`src/rtl/regfile_wb_arbiter.sv`:
```
// Writeback arbiter for the register-file write port: two requesters share one
// registered write port; a pending-write scoreboard feeds hazard checks for issue.
module regfile_wb_arbiter #(
  parameter bit RR_EN = 1'b1
) (
  input  logic        clk,
  input  logic        rst,
  input  logic        r0_valid,
  input  logic [4:0]  r0_addr,
  input  logic [31:0] r0_data,
  output logic        r0_ready,
  input  logic        r1_valid,
  input  logic [4:0]  r1_addr,
  input  logic [31:0] r1_data,
  output logic        r1_ready,
  output logic        L_S,
  output logic [4:0]  Wt_addr,
  output logic [31:0] Wt_data,
  input  logic        rsv_valid,
  input  logic [4:0]  rsv_addr,
  input  logic [4:0]  chk_addr_A,
  input  logic [4:0]  chk_addr_B,
  output logic        hazard_A,
  output logic        hazard_B,
  output logic [31:0] pending
);

  // last_grant_r = 1 means r1 won the most recent contended cycle
  logic        last_grant_r;
  logic [31:0] pending_r;
  logic        grant0_s;
  logic        grant1_s;
  logic        contend_s;
  logic        xfer_s;
  logic [4:0]  xfer_addr_s;
  logic [31:0] xfer_data_s;
  logic [31:0] clr_mask_s;
  logic [31:0] set_mask_s;
  logic [31:0] pending_nxt_s;

  assign contend_s = !rst && r0_valid && r1_valid;

  // Grant selection from valids and arbitration history only
  always_comb begin
    grant0_s = 1'b0;
    grant1_s = 1'b0;
    if (rst) begin
      grant0_s = 1'b0;
      grant1_s = 1'b0;
    end else if (r0_valid && r1_valid) begin
      if (RR_EN) begin
        grant0_s = last_grant_r;
        grant1_s = !last_grant_r;
      end else begin
        grant0_s = 1'b1;
        grant1_s = 1'b0;
      end
    end else begin
      grant0_s = r0_valid;
      grant1_s = r1_valid;
    end
  end

  assign r0_ready = grant0_s;
  assign r1_ready = grant1_s;

  assign xfer_s      = (grant0_s && r0_valid) || (grant1_s && r1_valid);
  assign xfer_addr_s = grant1_s ? r1_addr : r0_addr;
  assign xfer_data_s = grant1_s ? r1_data : r0_data;

  // A new reservation is applied after the clear so it wins on a collision
  assign clr_mask_s    = L_S ? (32'd1 << Wt_addr) : 32'd0;
  assign set_mask_s    = (rsv_valid && (rsv_addr != 5'd0)) ? (32'd1 << rsv_addr) : 32'd0;
  assign pending_nxt_s = ((pending_r & ~clr_mask_s) | set_mask_s) & ~32'd1;

  // Write port, scoreboard and arbitration history registers
  always_ff @(posedge clk) begin
    if (rst) begin
      L_S          <= 1'b0;
      Wt_addr      <= 5'd0;
      Wt_data      <= 32'd0;
      pending_r    <= 32'd0;
      last_grant_r <= 1'b1;
    end else begin
      L_S       <= xfer_s && (xfer_addr_s != 5'd0);
      pending_r <= pending_nxt_s;
      if (xfer_s && (xfer_addr_s != 5'd0)) begin
        Wt_addr <= xfer_addr_s;
        Wt_data <= xfer_data_s;
      end
      if (contend_s) begin
        last_grant_r <= grant1_s;
      end
    end
  end

  assign pending  = pending_r;
  assign hazard_A = (chk_addr_A != 5'd0) && pending_r[chk_addr_A];
  assign hazard_B = (chk_addr_B != 5'd0) && pending_r[chk_addr_B];

endmodule

```
`config.mk`:
```
export PLATFORM = asap7
export DESIGN_NAME = regfile_wb_arbiter
export DESIGN_NICKNAME = d
export VERILOG_FILES = /design/src/rtl/regfile_wb_arbiter.sv
export SDC_FILE = /design/constraint.sdc
export NUM_CORES = 1
export LEC_CHECK = 0
export ABC_AREA = 0
export BUFFER_PORTS_ARGS = -buffer_cell BUFx4_ASAP7_75t_R
export CORE_ASPECT_RATIO = 1.4
export CORE_MARGIN = 2
export CORE_UTILIZATION = 47
export CORNER = BC
export DETAILED_ROUTE_END_ITERATION = 6
export MAX_ROUTING_LAYER = M5
export PLACE_DENSITY = 0.77
export SYNTH_ARGS = -nofsm -noshare
export SYNTH_HDL_FRONTEND = slang
export SYNTH_SLANG_ARGS = --single-unit
```
`constraint.sdc`:
```
# times in ps, capacitances in fF
create_clock -name clk -period 180 [get_ports clk]
set_input_delay 18 -clock clk [delete_from_list [all_inputs] [get_ports clk]]
set_output_delay 18 -clock clk [all_outputs]
set_load 10 [all_outputs]
```
`asap7_excerpts/config.mk`:
```
# Excerpt of asap7/config.mk
# The design's config.mk overrides what is set with ?=.
export DONT_USE_CELLS          = *x1p*_ASAP7* *xp*_ASAP7*
export DONT_USE_CELLS          += SDF* ICG*
export PLACE_DENSITY ?= 0.60
export MIN_ROUTING_LAYER       ?= M2
export MIN_CLK_ROUTING_LAYER   ?= M4
export MAX_ROUTING_LAYER       ?= M7
```
`asap7_excerpts/tech.lef`:
```
# Excerpt of asap7/lef/asap7_tech_1x_201209.lef
LAYER M2
  TYPE ROUTING ;
  DIRECTION HORIZONTAL ;
  WIDTH 0.018 ;
  PITCH 0.045 0.036 ;
END M2
LAYER M3
  TYPE ROUTING ;
  DIRECTION VERTICAL ;
  PITCH 0.036 ;
  WIDTH 0.018 ;
END M3
LAYER M4
  TYPE ROUTING ;
  DIRECTION HORIZONTAL ;
  PITCH 0.048 ;
  WIDTH 0.024 ;
END M4
LAYER M5
  TYPE ROUTING ;
  DIRECTION VERTICAL ;
  PITCH 0.048 ;
  WIDTH 0.024 ;
END M5
LAYER M6
  TYPE ROUTING ;
  DIRECTION HORIZONTAL ;
  PITCH 0.064 ;
  WIDTH 0.032 ;
END M6
LAYER M7
  TYPE ROUTING ;
  DIRECTION VERTICAL ;
  PITCH 0.064 ;
  WIDTH 0.032 ;
  TYPE ROUTING ;
  DIRECTION VERTICAL ;
END M7
# Excerpt of asap7/lef/asap7sc7p5t_28_R_1x_220121a.lef
SITE asap7sc7p5t
  CLASS CORE ;
  SIZE 0.054 BY 0.270 ;
END asap7sc7p5t
```
`asap7_excerpts/setRC.tcl`:
```
# Excerpt of asap7/setRC.tcl
# kohm/um and fF/um, for estimates until the routed wires are extracted.
set_layer_rc -layer M2 -resistance 4.62311E-02 -capacitance 1.84542E-01
set_layer_rc -layer M3 -resistance 3.63251E-02 -capacitance 1.53955E-01
set_layer_rc -layer M4 -resistance 2.03083E-02 -capacitance 1.89434E-01
set_layer_rc -layer M5 -resistance 1.93005E-02 -capacitance 1.71593E-01
set_layer_rc -layer M6 -resistance 1.18619E-02 -capacitance 1.76146E-01
set_layer_rc -layer M7 -resistance 1.25311E-02 -capacitance 1.47030E-01
set_wire_rc -signal -resistance 3.23151E-02 -capacitance 1.73323E-01
set_wire_rc -clock -resistance 5.13971E-02 -capacitance 1.44549E-01
```
`asap7_excerpts/cells.lib`:
```
/* Parts of the Liberty data used for synthesis and timing (excerpt, values as in the source). It
   holds, for a selection of cell families, the type with the most instances after synthesis of run
   1. Some cells of the worst setup path after layout of run 1 are included. Some of that path's
   arcs have their delay table, in full. All files have the units and conditions of the first. Other
   cells, attributes and tables are omitted. */
/* asap7/lib/NLDM/asap7sc7p5t_AO_RVT_FF_nldm_211120.lib.gz */
library (asap7sc7p5t_AO_RVT_FF_nldm_211120) {
  delay_model : table_lookup;
  capacitive_load_unit (1,ff);
  leakage_power_unit : "1pW";
  time_unit : "1ps";
  voltage_unit : "1V";
  nom_temperature : 0;
  nom_voltage : 0.77;
  operating_conditions (PVT_0P77V_0C) {
    process : 1;
    temperature : 0;
    voltage : 0.77;
  }
  cell (AO21x1_ASAP7_75t_R) {
    area : 0.08748;
    leakage_power () {
      value : 82.0151;
    }
    pin (Y) {
      direction : output;
      function : "(A1 * A2) + (B)";
      max_capacitance : 46.08;
    }
    pin (A1) {
      direction : input;
      capacitance : 0.620008;
    }
    pin (A2) {
      direction : input;
      capacitance : 0.634173;
    }
    pin (B) {
      direction : input;
      capacitance : 0.634463;
    }
  }
}
/* asap7/lib/NLDM/asap7sc7p5t_INVBUF_RVT_FF_nldm_220122.lib.gz */
library (asap7sc7p5t_INVBUF_RVT_FF_nldm_211120) {
  cell (INVx1_ASAP7_75t_R) {
    area : 0.04374;
    leakage_power () {
      value : 32.6162;
    }
    pin (Y) {
      direction : output;
      function : "!A";
      max_capacitance : 46.08;
    }
    pin (A) {
      direction : input;
      capacitance : 0.683716;
    }
  }
}
/* asap7/lib/NLDM/asap7sc7p5t_SIMPLE_RVT_FF_nldm_211120.lib.gz */
library (asap7sc7p5t_SIMPLE_RVT_FF_nldm_250407) {
  lu_table_template (delay_template_7x7) {
    variable_1 : input_net_transition;
    variable_2 : total_output_net_capacitance;
  }
  cell (AND2x2_ASAP7_75t_R) {
    area : 0.08748;
    cell_leakage_power : 91.3895;
    leakage_power () {
      value : 91.3895;
    }
    pin (Y) {
      direction : output;
      function : "(A * B)";
      max_capacitance : 92.16;
    }
    pin (A) {
      direction : input;
      capacitance : 0.565527;
    }
    pin (B) {
      direction : input;
      capacitance : 0.577011;
    }
  }
  cell (NOR2x1_ASAP7_75t_R) {
    area : 0.08748;
    cell_leakage_power : 45.8729;
    leakage_power () {
      value : 45.8729;
    }
    pin (Y) {
      direction : output;
      function : "(!A * !B)";
      max_capacitance : 46.08;
      timing () {
        related_pin : "B";
        timing_sense : negative_unate;
        timing_type : combinational;
        cell_fall (delay_template_7x7) {
          index_1 ("5, 10, 20, 40, 80, 160, 320");
          index_2 ("0.72, 1.44, 2.88, 5.76, 11.52, 23.04, 46.08");
          values ( \
            "5.76459, 7.58798, 11.061, 17.8188, 31.1867, 57.8425, 111.108", \
            "7.09374, 9.07232, 12.5792, 19.3799, 32.7821, 59.4597, 112.744", \
            "8.81029, 11.4265, 15.6103, 22.5113, 35.9617, 62.696, 115.993", \
            "11.1162, 14.5169, 20.0074, 28.5541, 42.3803, 69.1332, 122.453", \
            "14.1667, 18.6409, 25.8586, 37.1815, 54.4579, 82.1005, 135.469", \
            "18.2503, 24.149, 33.5791, 48.4299, 71.3225, 106.142, 161.47", \
            "23.5388, 31.4111, 43.8414, 63.4648, 93.5587, 139.744, 209.659" \
          );
        }
      }
    }
    pin (A) {
      direction : input;
      capacitance : 1.08944;
    }
    pin (B) {
      direction : input;
      capacitance : 1.10419;
    }
  }
  cell (OR4x1_ASAP7_75t_R) {
    area : 0.10206;
    pin (Y) {
      direction : output;
      function : "(A) + (B) + (C) + (D)";
      max_capacitance : 46.08;
      timing () {
        related_pin : "C";
        timing_sense : positive_unate;
        timing_type : combinational;
        cell_fall (delay_template_7x7) {
          index_1 ("5, 10, 20, 40, 80, 160, 320");
          index_2 ("0.72, 1.44, 2.88, 5.76, 11.52, 23.04, 46.08");
          values ( \
            "25.011, 27.8934, 32.5978, 40.5182, 54.6336, 81.568, 134.871", \
            "25.9044, 28.7735, 33.4832, 41.4054, 55.5268, 82.4623, 135.765", \
            "27.6714, 30.5369, 35.2469, 43.1719, 57.2928, 84.2386, 137.544", \
            "30.6466, 33.6204, 38.3894, 46.3987, 60.5524, 87.5018, 140.802", \
            "35.292, 38.3431, 43.2666, 51.441, 65.8672, 92.9728, 146.29", \
            "43.4682, 46.7068, 51.8352, 60.2463, 74.8031, 102.075, 155.58", \
            "58.0273, 61.5575, 67.1063, 75.9418, 90.8791, 118.162, 171.656" \
          );
        }
      }
    }
    pin (A) {
      direction : input;
      capacitance : 0.65693;
    }
    pin (B) {
      direction : input;
      capacitance : 0.613645;
    }
    pin (C) {
      direction : input;
      capacitance : 0.612334;
    }
    pin (D) {
      direction : input;
      capacitance : 0.630443;
    }
  }
}
/* asap7/lib/NLDM/asap7sc7p5t_SEQ_RVT_FF_nldm_220123.lib */
library (asap7sc7p5t_SEQ_RVT_FF_nldm_220123) {
  cell (DFFHQNx1_ASAP7_75t_R) {
    area : 0.2916;
    leakage_power () {
      value : 150.698;
    }
    pin (QN) {
      direction : output;
      function : "IQN";
      max_capacitance : 46.08;
    }
    pin (CLK) {
      direction : input;
      capacitance : 0.52201;
    }
    pin (D) {
      direction : input;
      capacitance : 0.62135;
    }
    ff (IQN,IQNN) {
      clocked_on : "CLK";
      next_state : "!D";
    }
  }
}
```
* Cells and area after synthesis of run 1, for the excerpt's cell types
** Cells by type
- INVx1 :: count 89, area of all instances 3.893 um^2
- DFFHQNx1 :: count 70, area of all instances 20.412 um^2
- NOR2x1 :: count 54, area of all instances 4.724 um^2
- AO21x1 :: count 53, area of all instances 4.636 um^2
- AND2x2 :: count 47, area of all instances 4.112 um^2
- OR4x1 :: count 13, area of all instances 1.327 um^2
- types not in the excerpt (22) :: count 206, area of all instances 23.138 um^2
- total :: count 532, area of all instances 62.242 um^2

* Slew, load and delay along the final worst setup path of run 1
With extracted wires. A load is pins plus wire; the timer also models wire resistance, so a delay can differ from the table's value at that load.
** Start of the path
- Path kind :: flip-flop to output port
- Clock arrival at the launching flip-flop :: 47.3 ps
** Arc by arc
- DFFHQNx1 :: pins CLK->QN, transitions rise->rise, input wire delay 0.0 ps, input slew 17.7 ps, load capacitance 3.72 fF, arc delay 48.5 ps, arrival at the output 95.8 ps
- NOR2x1 :: pins B->Y, transitions rise->fall, input wire delay 0.5 ps, input slew 31.5 ps, load capacitance 0.69 fF, arc delay 10.0 ps, arrival at the output 106.3 ps
- AO21x1 :: pins B->Y, transitions fall->fall, input wire delay 0.1 ps, input slew 10.9 ps, load capacitance 0.68 fF, arc delay 16.1 ps, arrival at the output 122.5 ps
- AO222x2 :: pins A2->Y, transitions fall->fall, input wire delay 0.1 ps, input slew 6.9 ps, load capacitance 0.67 fF, arc delay 30.0 ps, arrival at the output 152.5 ps
- OR4x1 :: pins C->Y, transitions fall->fall, input wire delay 0.1 ps, input slew 9.1 ps, load capacitance 0.96 fF, arc delay 26.7 ps, arrival at the output 179.3 ps
- AND4x2 :: pins C->Y, transitions fall->fall, input wire delay 0.1 ps, input slew 11.1 ps, load capacitance 1.40 fF, arc delay 15.2 ps, arrival at the output 194.6 ps
- BUFx6f :: pins A->Y, transitions fall->fall, input wire delay 0.1 ps, input slew 6.7 ps, load capacitance 10.25 fF, arc delay 15.5 ps, arrival at the output 210.2 ps
** At the end point
- Arrival :: 211.1 ps
- Required time :: 162.0 ps
- Setup slack :: -49.1 ps

==> qor.csv, run 1 <==
metric,value,unit
RD Place Congestion,0.674,
Worst Path Arrival,211,ps
Switching Power,0.639,mW
Syn Area/Cell,0.117,um2
clock latency on the worst-skew pair,48,ps
Fin Hold WS,1.64,ps
Initial DRC Count,132,
sequential power share,35.2,%
final global-route overflow total,0,
Power Total,1.93,mW
failing checks,negative setup slack,
most frequent cells in the layout,"BUFx4, BUFx2, INVx1",
Setup-failing EPs final,39,
CP Data Required Time,162,ps
slew margin rel.,80.0,%
NumNets Final,913,
Post-Syn Area,62.2,um2
# IOs,168,
CTS buffer count,9,
"most common cell after layout, fill and taps aside",BUFx4,
combinational share of power,34.1,%
dpl cell area,83.1,um2
"Hold Violations, Final",0,
FMAX,4360,MHz
Worst-path clk slew,18,ps
Netlist cell types,28,
#FFs+latches synth,70,
Fin Setup TNS,-512,ps
share of cells above drive strength 1,55.3,%
Post-Syn Instances,532,
deepest clock path buffer count,2,
global-route usage over all layers,12.7,%
Core ar.,128,um2
hold path startpoint,r0_data[15],
min-delay worst type,primary input to flop,
Placement Setup Slack,-15.7,ps
Routed WL per cell,2.39,um
chip width,13.7,um
vias in the first global route,5789,
Rows,49,
RSZ-0062 raised after global routing,true,
CP Max Fanout,3,
first-pass GRT wire length,2.99,mm
Detailed Route WL,2.21,mm
Net Sw Frac,33.1,%
fill count,613,
DR DRC count,0,
syn nets,626,
Port Buffers,166,
initial core utilization,48.7,%
Root Buffer,BUFx4,
sequential share of the synthesized area,32.8,%
Final HPWL DP,1.53,mm
maximum VDD drop,7260,uV
routed vias,6080,
"Period Utilization, post-route",127,%
Placed Cells,803,
final worst slack,-49.1,ps
static leakage,64.2,nW
Pins Over Slew Limit,0,
Int Pwr,1.29,mW
Clock Power Share,30.6,%
diode count,0,
crit end category,output pin,
Die Y,17.6,um
die area,242,um2
post-route ant nets,0,
TritonRoute pass-1 iters,4,
Max-Cap Viols,0,
post-layout util,74.0,%
CTS tree,done,
H-tree levels,3,
Yosys warning count,1,
Non-Filler Instances,922,
outcome,"finished, violations left",
area grow syn2layout,52.1,%
"Design Area, Final",94.7,um2
CTS sink count,70,
Crit Path Class,flop to output pin,
R2R Path Start,last_grant_r,
clk_skew,2.69,ps
largest net degree at the start of global routing,32,
Startpoint Class,flop,
crit path time final,229,ps
Critical path origin,pending[24],
PwrDens,20400,mW/mm2
Least-Margin Pin Slew,64.1,ps
DR vias/cell,6.59,
## state kept, by name (all words and copies together), names as in the netlist
name          cells
Wt_data          32
pending          31
Wt_addr           5
L_S               1
last_grant_r      1
## timing repair
item / CTS / global route
hold endpoints to repair: 35 / 21
gates cloned: 5 / 0
setup buffers: 5 / 3
pin swaps: 48 / 11
hold buffers: 57 / 34
setup endpoints to repair: 39 / 41
gates resized for setup: 33 / 9
## power groups by stage
stage | clock network, mW | registers (mW) | logic [mW]
2_1_floorplan | 0 | 0.692 | 0.393
3_3_place_gp | 0 | 0.696 | 0.575
3_5_place_dp | 0 | 0.696 | 0.579
4_1_cts | 0.585 | 0.677 | 0.631
5_1_grt | 0.605 | 0.682 | 0.676
6_report | 0.591 | 0.680 | 0.659
## worst max-delay path, cell delays in order (launching register included)
cell	delay, ps
DFFHQNx1	49
NOR2x1	10
AO21x1	16
AO222x2	30
OR4x1	27
AND4x2	15
BUFx6f	15
## metal layers
metal | up-vias | GRT usage [%] | wire length [um]
M7 | - | - | 0
M6 | 0 | - | 0
M5 | 0 | 3.67 | 149
M4 | 108 | 6.60 | 301
M3 | 453 | 21.8 | 1140
M2 | 3153 | 15.4 | 615
M1 | 2366 | - | -
## synthesized netlist by cell type, drive strengths merged
| library cell | n | area share, % |
|---|---|---|
| INV | 91 | 6.4 |
| AO222 | 6 | 1.7 |
| AND3 | 11 | 1.5 |
| OA211 | 17 | 3.2 |
| OR4 | 13 | 2.1 |
| OA31 | 1 | 0.35 |
| BUF | 30 | 4.5 |
| NAND2 | 13 | 1.8 |
| OR2 | 2 | 0.28 |
| OR3 | 13 | 1.8 |
| AND4 | 2 | 0.33 |
| AO221 | 4 | 0.94 |
| AOI21 | 35 | 6.6 |
| AND2 | 47 | 6.6 |
| AO211 | 1 | 0.37 |
| AO22 | 1 | 0.21 |
| AO21 | 53 | 7.4 |
| NOR2 | 55 | 7.8 |
| OAI21 | 1 | 0.19 |
| DFFHQN | 70 | 33 |
| OAI22 | 32 | 7.5 |
| TIELO | 1 | 0.070 |
| OA21 | 33 | 5.4 |
## final timing paths
| check | end | slack [ps] | cells after the start |
|---|---|---|---|
| worst max-delay path | hazard_B | -49 | 6 |
| worst min-delay path | Wt_data[15] | 2 | 4 |
| worst max register to register | Wt_addr[3] | -16 | 7 |
| worst min register to register | Wt_data[7] | 35 | 1 |
## cell type report
class                      count  area (um2)  share of cell area [%]
timing repair buffer         306        29.4                    31.0
clock inverter                 2       0.146                   0.154
sequential                    70        20.4                    21.6
clock buffer                  14        2.38                    2.51
multi-input combinational    340        35.2                    37.1
inverter                      91        4.27                    4.51
tap                           98        2.86                    3.02
tie                            1      0.0437                  0.0462
## logic make-up (layout without fill, tap and decap cells)
group / count (synthesis) / count (layout) / share of synthesized area [%]
AOI/OAI and AO/OA: 184 / 184 / 33.8
and+or+nand+nor: 156 / 156 / 22.4
buffers and inverters: 121 / 413 / 10.9
DFF: 70 / 70 / 32.8
other: 1 / 1 / 0.0703
Power figures use the tool's default switching activity.
==> inputs of run 2 (changes only) <==
CTS_CLUSTER_DIAMETER = 5   (was not set)
HOLD_SLACK_MARGIN = 3.0   (was not set)
==> run 2 against run 1 <==
Global-route usage increased by 0.92 points; utilization increased by 0.64 points; critical path depth unchanged; the run still ends with negative setup slack unresolved; clock power about the same; sequential share of layout area decreased by 0.18 points.
==> qor.csv, run 2 (synthesized netlist as in run 1, its figures left out) <==
metric,value,unit,change
outcome,"finished, violations left",,unchanged
failing checks,negative setup slack,,unchanged
post-route ant nets,0,,unchanged
M3 Routed Length,1.10,mm,was 1.14 mm
slowest CP cell,DFFHQNx1,,unchanged
r2r worst-path depth,7,,unchanged
sequential power share,35.2,%,about the same
CTS buffer count,9,,unchanged
routed vias,6050,,"was 6,080"
worst reg2reg setup slack,-16,ps,about the same
"Hold Violations, Final",0,,unchanged
combinational share of power,34.3,%,was 34.1%
RD Place Congestion,0.674,,unchanged
hold depth,3,,was 4
PwrDens,20200,mW/mm2,"was 20,400 mW/mm2"
chip width,13.7,um,unchanged
family with the most delay on the worst path,simple AND/OR/NAND/NOR gates,,unchanged
CP Cell Sequence,NOR2x1 > AO21x1 > AO222x2 > OR4x1 > AND4x2 > BUFx6f,,unchanged
CP Max Fanout,3,,unchanged
"Period Utilization, post-route",127,%,about the same
diode count,0,,unchanged
TritonRoute pass-1 iters,4,,unchanged
Startpoint Class,flop,,unchanged
Clock Power Share,30.5,%,was 30.6%
clock latency on the worst-skew pair,48,ps,about the same
initial core utilization,48.7,%,unchanged
Port Buffers,166,,unchanged
clk_skew,3.41,ps,was 2.69 ps
# IOs,168,,unchanged
M2 WL,621,um,was 615 um
Fin Setup TNS,-533,ps,was -512 ps
Int Pwr,1.30,mW,was 1.29 mW
NumNets Final,924,,was 913
R2R Path End,Wt_data[31],,was Wt_addr[3]
vias in the first global route,6052,,"was 5,789"
Max-Cap Viols,0,,unchanged
Rows,49,,unchanged
largest net degree at the start of global routing,32,,unchanged
final worst slack,-48.5,ps,was -49.1 ps
Core ar.,128,um2,unchanged
Min-Delay Endpoint,last_grant_r,,was Wt_data[15]
Detailed Route WL,2.14,mm,was 2.21 mm
DR vias/cell,6.48,,was 6.59
share of cells above drive strength 1,56.0,%,was 55.3%
Setup-failing EPs final,39,,unchanged
hold path startpoint,r1_valid,,was r0_data[15]
first-pass GRT wire length,3.19,mm,was 2.99 mm
crit end category,output pin,,unchanged
fill count,585,,was 613
global-route usage over all layers,13.6,%,was 12.7%
max FFs per register,32,,unchanged
Final HPWL DP,1.53,mm,unchanged
static leakage,64.7,nW,was 64.2 nW
CP max stage delay,49,ps,about the same
die area,242,um2,unchanged
Pins Over Slew Limit,0,,unchanged
DR WL M4,287,um,was 301 um
area grow syn2layout,53.4,%,was 52.1%
Die Y,17.6,um,unchanged
RSZ-0062 raised after global routing,true,,unchanged
crit path time final,228,ps,was 229 ps
Placement Setup Slack,-15.7,ps,unchanged
Routed WL per cell,2.30,um,was 2.39 um
CTS tree,done,,unchanged
Top reg by flops,Wt_data,,unchanged
final global-route overflow total,0,,unchanged
slew margin rel.,80.4,%,was 80.0%
H-tree levels,3,,unchanged
CP Data Required Time,162,ps,about the same
Power Total,1.93,mW,about the same
Switching Power,0.632,mW,was 0.639 mW
R2R Path Start,last_grant_r,,unchanged
most frequent cells in the layout,"BUFx4, BUFx2, INVx1",,unchanged
Net Sw Frac,32.8,%,was 33.1%
Worst Path Arrival,210,ps,was 211 ps
Worst-path clk slew,18,ps,about the same
Root Buffer,BUFx4,,unchanged
FMAX,4380,MHz,was 4360 MHz
min-delay worst type,primary input to flop,,unchanged
Crit Path Class,flop to output pin,,unchanged
deepest clock path buffer count,2,,unchanged
maximum VDD drop,6790,uV,was 7260 uV
CP Buf/Inv Count,1,,unchanged
DR DRC count,0,,unchanged
Top Layer Used,M5,,unchanged
CTS sink count,70,,unchanged
Least-Margin Pin Slew,62.9,ps,was 64.1 ps
"most common cell after layout, fill and taps aside",BUFx4,,unchanged
Initial DRC Count,174,,was 132
-- run 2: changes by cell type in the layout (fill, tap and decap cells not counted) --
cell and delta:
BUFx2 +11, OR3x1 -1, OR3x2 +1
-- run 2: area by class of cell --
class	count	area [um2]	share of cell area, %
multi-input combinational	340	35.2	36.8
sequential	70	20.4	21.4
tie	1	0.0437	0.0458
clock buffer	14	2.38	2.49
clock inverter	2	0.146	0.153
tap	98	2.86	2.99
timing repair buffer	317	30.2	31.6
inverter	91	4.27	4.47
-- run 2: worst register-to-register path, delay by kind of cell, from the launching register on --
kind / cells / stage delay, ps
AND/OR/NAND/NOR: 2 / 34
flip-flops: 1 / 41
buffers and inverters: 2 / 43
AO/OA/AOI/OAI: 3 / 66
-- run 2: what timing repair did --
| item | in CTS | in global routing |
|---|---|---|
| endpoints found under the hold margin | 35 | 1 |
| gates resized for setup | 33 | 10 |
| setup buffers | 5 | 3 |
| pin swaps | 48 | 12 |
| setup endpoints to repair | 39 | 41 |
| cloned | 5 | 0 |
| hold buffers | 101 | 1 |
-- run 2: metal layers --
metal  global-route usage (%)  vias to the layer above
M3                       23.6                      429
M1                          -                     2388
M6                          -                        0
M2                       16.6                     3140
M4                       6.46                       93
M7                          -                        -
M5                       4.14                        0
-- run 2: worst max path at each step --
stage | start | to | slack (ps) | depth (start not counted)
2_1_floorplan | last_grant_r | Wt_addr[0] | -6 | 7
3_3_place_gp | chk_addr_A[1] | hazard_A | -11 | 7
3_5_place_dp | last_grant_r | Wt_data[6] | -16 | 8
4_1_cts | pending[8] | hazard_B | -49 | 6
5_1_grt | pending[8] | hazard_B | -54 | 6
6_report | pending[24] | hazard_B | -48 | 6
-- run 2: metrics by stage --
step	utilization, %	area, um2	std cells	hold slack (ps)
floorplan	-	62.6	532	22.2
global placement	65.0	83.1	803	35.2
detailed placement	65.0	83.1	803	35.4
CTS	74.3	95.0	930	3.05
global route	74.7	95.5	933	3.81
finish	74.7	95.5	933	6.02
-- run 2: power by group through the flow --
| stage | logic, mW | registers, mW | clock network, mW |
|---|---|---|---|
| after global placement | 0.575 | 0.696 | 0 |
| final | 0.662 | 0.679 | 0.588 |
| after CTS | 0.652 | 0.677 | 0.585 |
| after detailed placement | 0.579 | 0.696 | 0 |
| after global routing | 0.679 | 0.680 | 0.604 |
| after floorplan | 0.393 | 0.692 | 0 |
==> inputs of run 3 (changes only) <==
HOLD_SLACK_MARGIN = 12.0   (was 3.0)
SKIP_CTS_REPAIR_TIMING = 1   (was not set)
==> run 3 against run 2 <==
The flow still finishes with violations (negative setup slack); routed wire length grew 6.0%; clock skew is 0.98 ps lower; via count is 5.0% higher; non-clock buffer count grew 32; first-iteration DRC count decreased by 26%; sequential share of layout area decreased by 0.46 points; combinational power rose by 2%; worst setup slack worse by 0.29 ps; flip-flop and latch count did not move; largest cell class unchanged; cell count rose by 3.4%.
==> qor.csv, run 3 (synthesized netlist as in run 1, its figures left out) <==
metric,value,unit,change
outcome,"finished, violations left",,unchanged
failing checks,negative setup slack,,unchanged
M3 Routed Length,1.19,mm,was 1.10 mm
clk_skew,2.43,ps,was 3.41 ps
crit path time final,229,ps,was 228 ps
Initial DRC Count,128,,was 174
Detailed Route WL,2.27,mm,was 2.14 mm
post-route ant nets,0,,unchanged
slew margin rel.,80.8,%,was 80.4%
Crit Path Class,flop to output pin,,unchanged
RSZ-0062 raised after global routing,true,,unchanged
CTS sink count,70,,unchanged
RD Place Congestion,0.674,,unchanged
Final HPWL DP,1.53,mm,unchanged
"Hold Violations, Final",0,,unchanged
NumNets Final,956,,was 924
FMAX,4370,MHz,was 4380 MHz
routed vias,6353,,"was 6,050"
Port Buffers,166,,unchanged
max FFs per register,32,,unchanged
final global-route overflow total,0,,unchanged
CP Data Required Time,162,ps,about the same
static leakage,65.5,nW,was 64.7 nW
Placed Cells,803,,unchanged
CP Max Fanout,3,,unchanged
Least-Margin Pin Slew,61.6,ps,was 62.9 ps
Pins Over Slew Limit,0,,unchanged
Setup-failing EPs final,39,,unchanged
vias in the first global route,5288,,"was 6,052"
# IOs,168,,unchanged
fill count,575,,was 585
slowest CP cell,DFFHQNx1,,unchanged
deepest clock path buffer count,2,,unchanged
first-pass GRT wire length,2.65,mm,was 3.19 mm
crit end category,output pin,,unchanged
Worst-path clk slew,20,ps,was 18 ps
TritonRoute pass-1 iters,4,,unchanged
most frequent cells in the layout,"BUFx4, BUFx2, INVx1",,unchanged
"most common cell after layout, fill and taps aside",BUFx4,,unchanged
min-delay worst type,primary input to flop,,unchanged
CTS buffer count,9,,unchanged
H-tree levels,3,,unchanged
Root Buffer,BUFx4,,unchanged
Core ar.,128,um2,unchanged
CP max stage delay,48,ps,was 49 ps
initial core utilization,48.7,%,unchanged
DR DRC count,0,,unchanged
CTS tree,done,,unchanged
Max-Cap Viols,0,,unchanged
Startpoint Class,flop,,unchanged
Routed WL per cell,2.35,um,was 2.30 um
Top Layer Used,M5,,unchanged
DR vias/cell,6.58,,was 6.48
Top reg by flops,Wt_data,,unchanged
clock latency on the worst-skew pair,47,ps,was 48 ps
area grow syn2layout,56.7,%,was 53.4%
largest net degree at the start of global routing,38,,was 32
post-layout util,76.3,%,was 74.7%
chip width,13.7,um,unchanged
maximum VDD drop,8220,uV,was 6790 uV
M2 WL,640,um,was 621 um
Die Y,17.6,um,unchanged
die area,242,um2,unchanged
PwrDens,20000,mW/mm2,"was 20,200 mW/mm2"
CP Cell Sequence,NOR2x1 > AO21x1 > AO222x2 > OR4x1 > AND4x2 > BUFx6f,,unchanged
Non-Filler Instances,965,,was 933
share of cells above drive strength 1,57.3,%,was 56.0%
"Period Utilization, post-route",127,%,about the same
DR WL M4,303,um,was 287 um
global-route usage over all layers,11.3,%,was 13.6%
final worst slack,-48.8,ps,was -48.5 ps
Rows,49,,unchanged
Worst Path Arrival,211,ps,was 210 ps
diode count,0,,unchanged
-- run 3: changes by cell type in the layout (fill, tap and decap cells not counted) --
cell and delta:
INVx1 +1, BUFx6f -4, BUFx2 +37, DFFHQNx2 -1, BUFx3 -3, OR3x1 +1
INVx3 -1, DFFHQNx1 +1, OR3x2 -1, BUFx4f +2
-- run 3: final cells by class --
class                      instances  area, um2  share of cell area, %
sequential                        70       20.4                   20.9
clock buffer                      14       2.38                   2.44
tie                                1     0.0437                 0.0449
timing repair buffer             349       32.3                   33.1
tap                               98       2.86                   2.93
multi-input combinational        340       35.2                   36.0
inverter                          91       4.24                   4.35
clock inverter                     2      0.146                  0.150
-- run 3: worst paths after layout --
kind / startpoint / end / slack (ps) / depth (start not counted)
max: pending[20] / hazard_A / -49 / 6
min: r0_data[24] / Wt_data[24] / 12 / 5
max reg2reg: last_grant_r / Wt_data[14] / -21 / 8
min reg2reg: Wt_data[2] / Wt_data[2] / 35 / 1
-- run 3: stage by stage --
| stage | cell area (um2) | total power, mW | hold slack, ps | TNS (ps) | worst slack, ps |
|---|---|---|---|---|---|
| final | 97.5 | 1.95 | 11.9 | -737 | -48.8 |
| after global routing | 97.5 | 1.98 | 11.3 | -917 | -53.9 |
| after CTS | 85.6 | 1.84 | -12.1 | -752 | -61.8 |
| after detailed placement | 83.1 | 1.28 | 35.4 | -492 | -15.7 |
| after global placement | 83.1 | 1.27 | 35.2 | -267 | -10.9 |
| after floorplan | 62.6 | 1.08 | 22.2 | -191 | -5.60 |
-- run 3: critical path, delay by kind of cell (launching register included) --
| family | cells | cell delay [ps] |
|---|---|---|
| compound gates | 2 | 48 |
| flops | 1 | 48 |
| buf+inv | 1 | 15 |
| simple gates | 3 | 50 |
-- run 3: power by group --
part           internal, mW  total (mW)  switching [mW]  leakage (nW)
Sequential            0.640       0.680          0.0399          11.3
Combinational         0.305       0.677           0.372          52.0
Clock                 0.360       0.592           0.233          2.24
-- run 3: metal layers --
| layer | vias up | GRT usage, % |
|---|---|---|
| M7 | - | - |
| M6 | 0 | - |
| M5 | 0 | 3.57 |
| M4 | 105 | 6.28 |
| M3 | 514 | 18.8 |
| M2 | 3282 | 13.6 |
| M1 | 2452 | - |
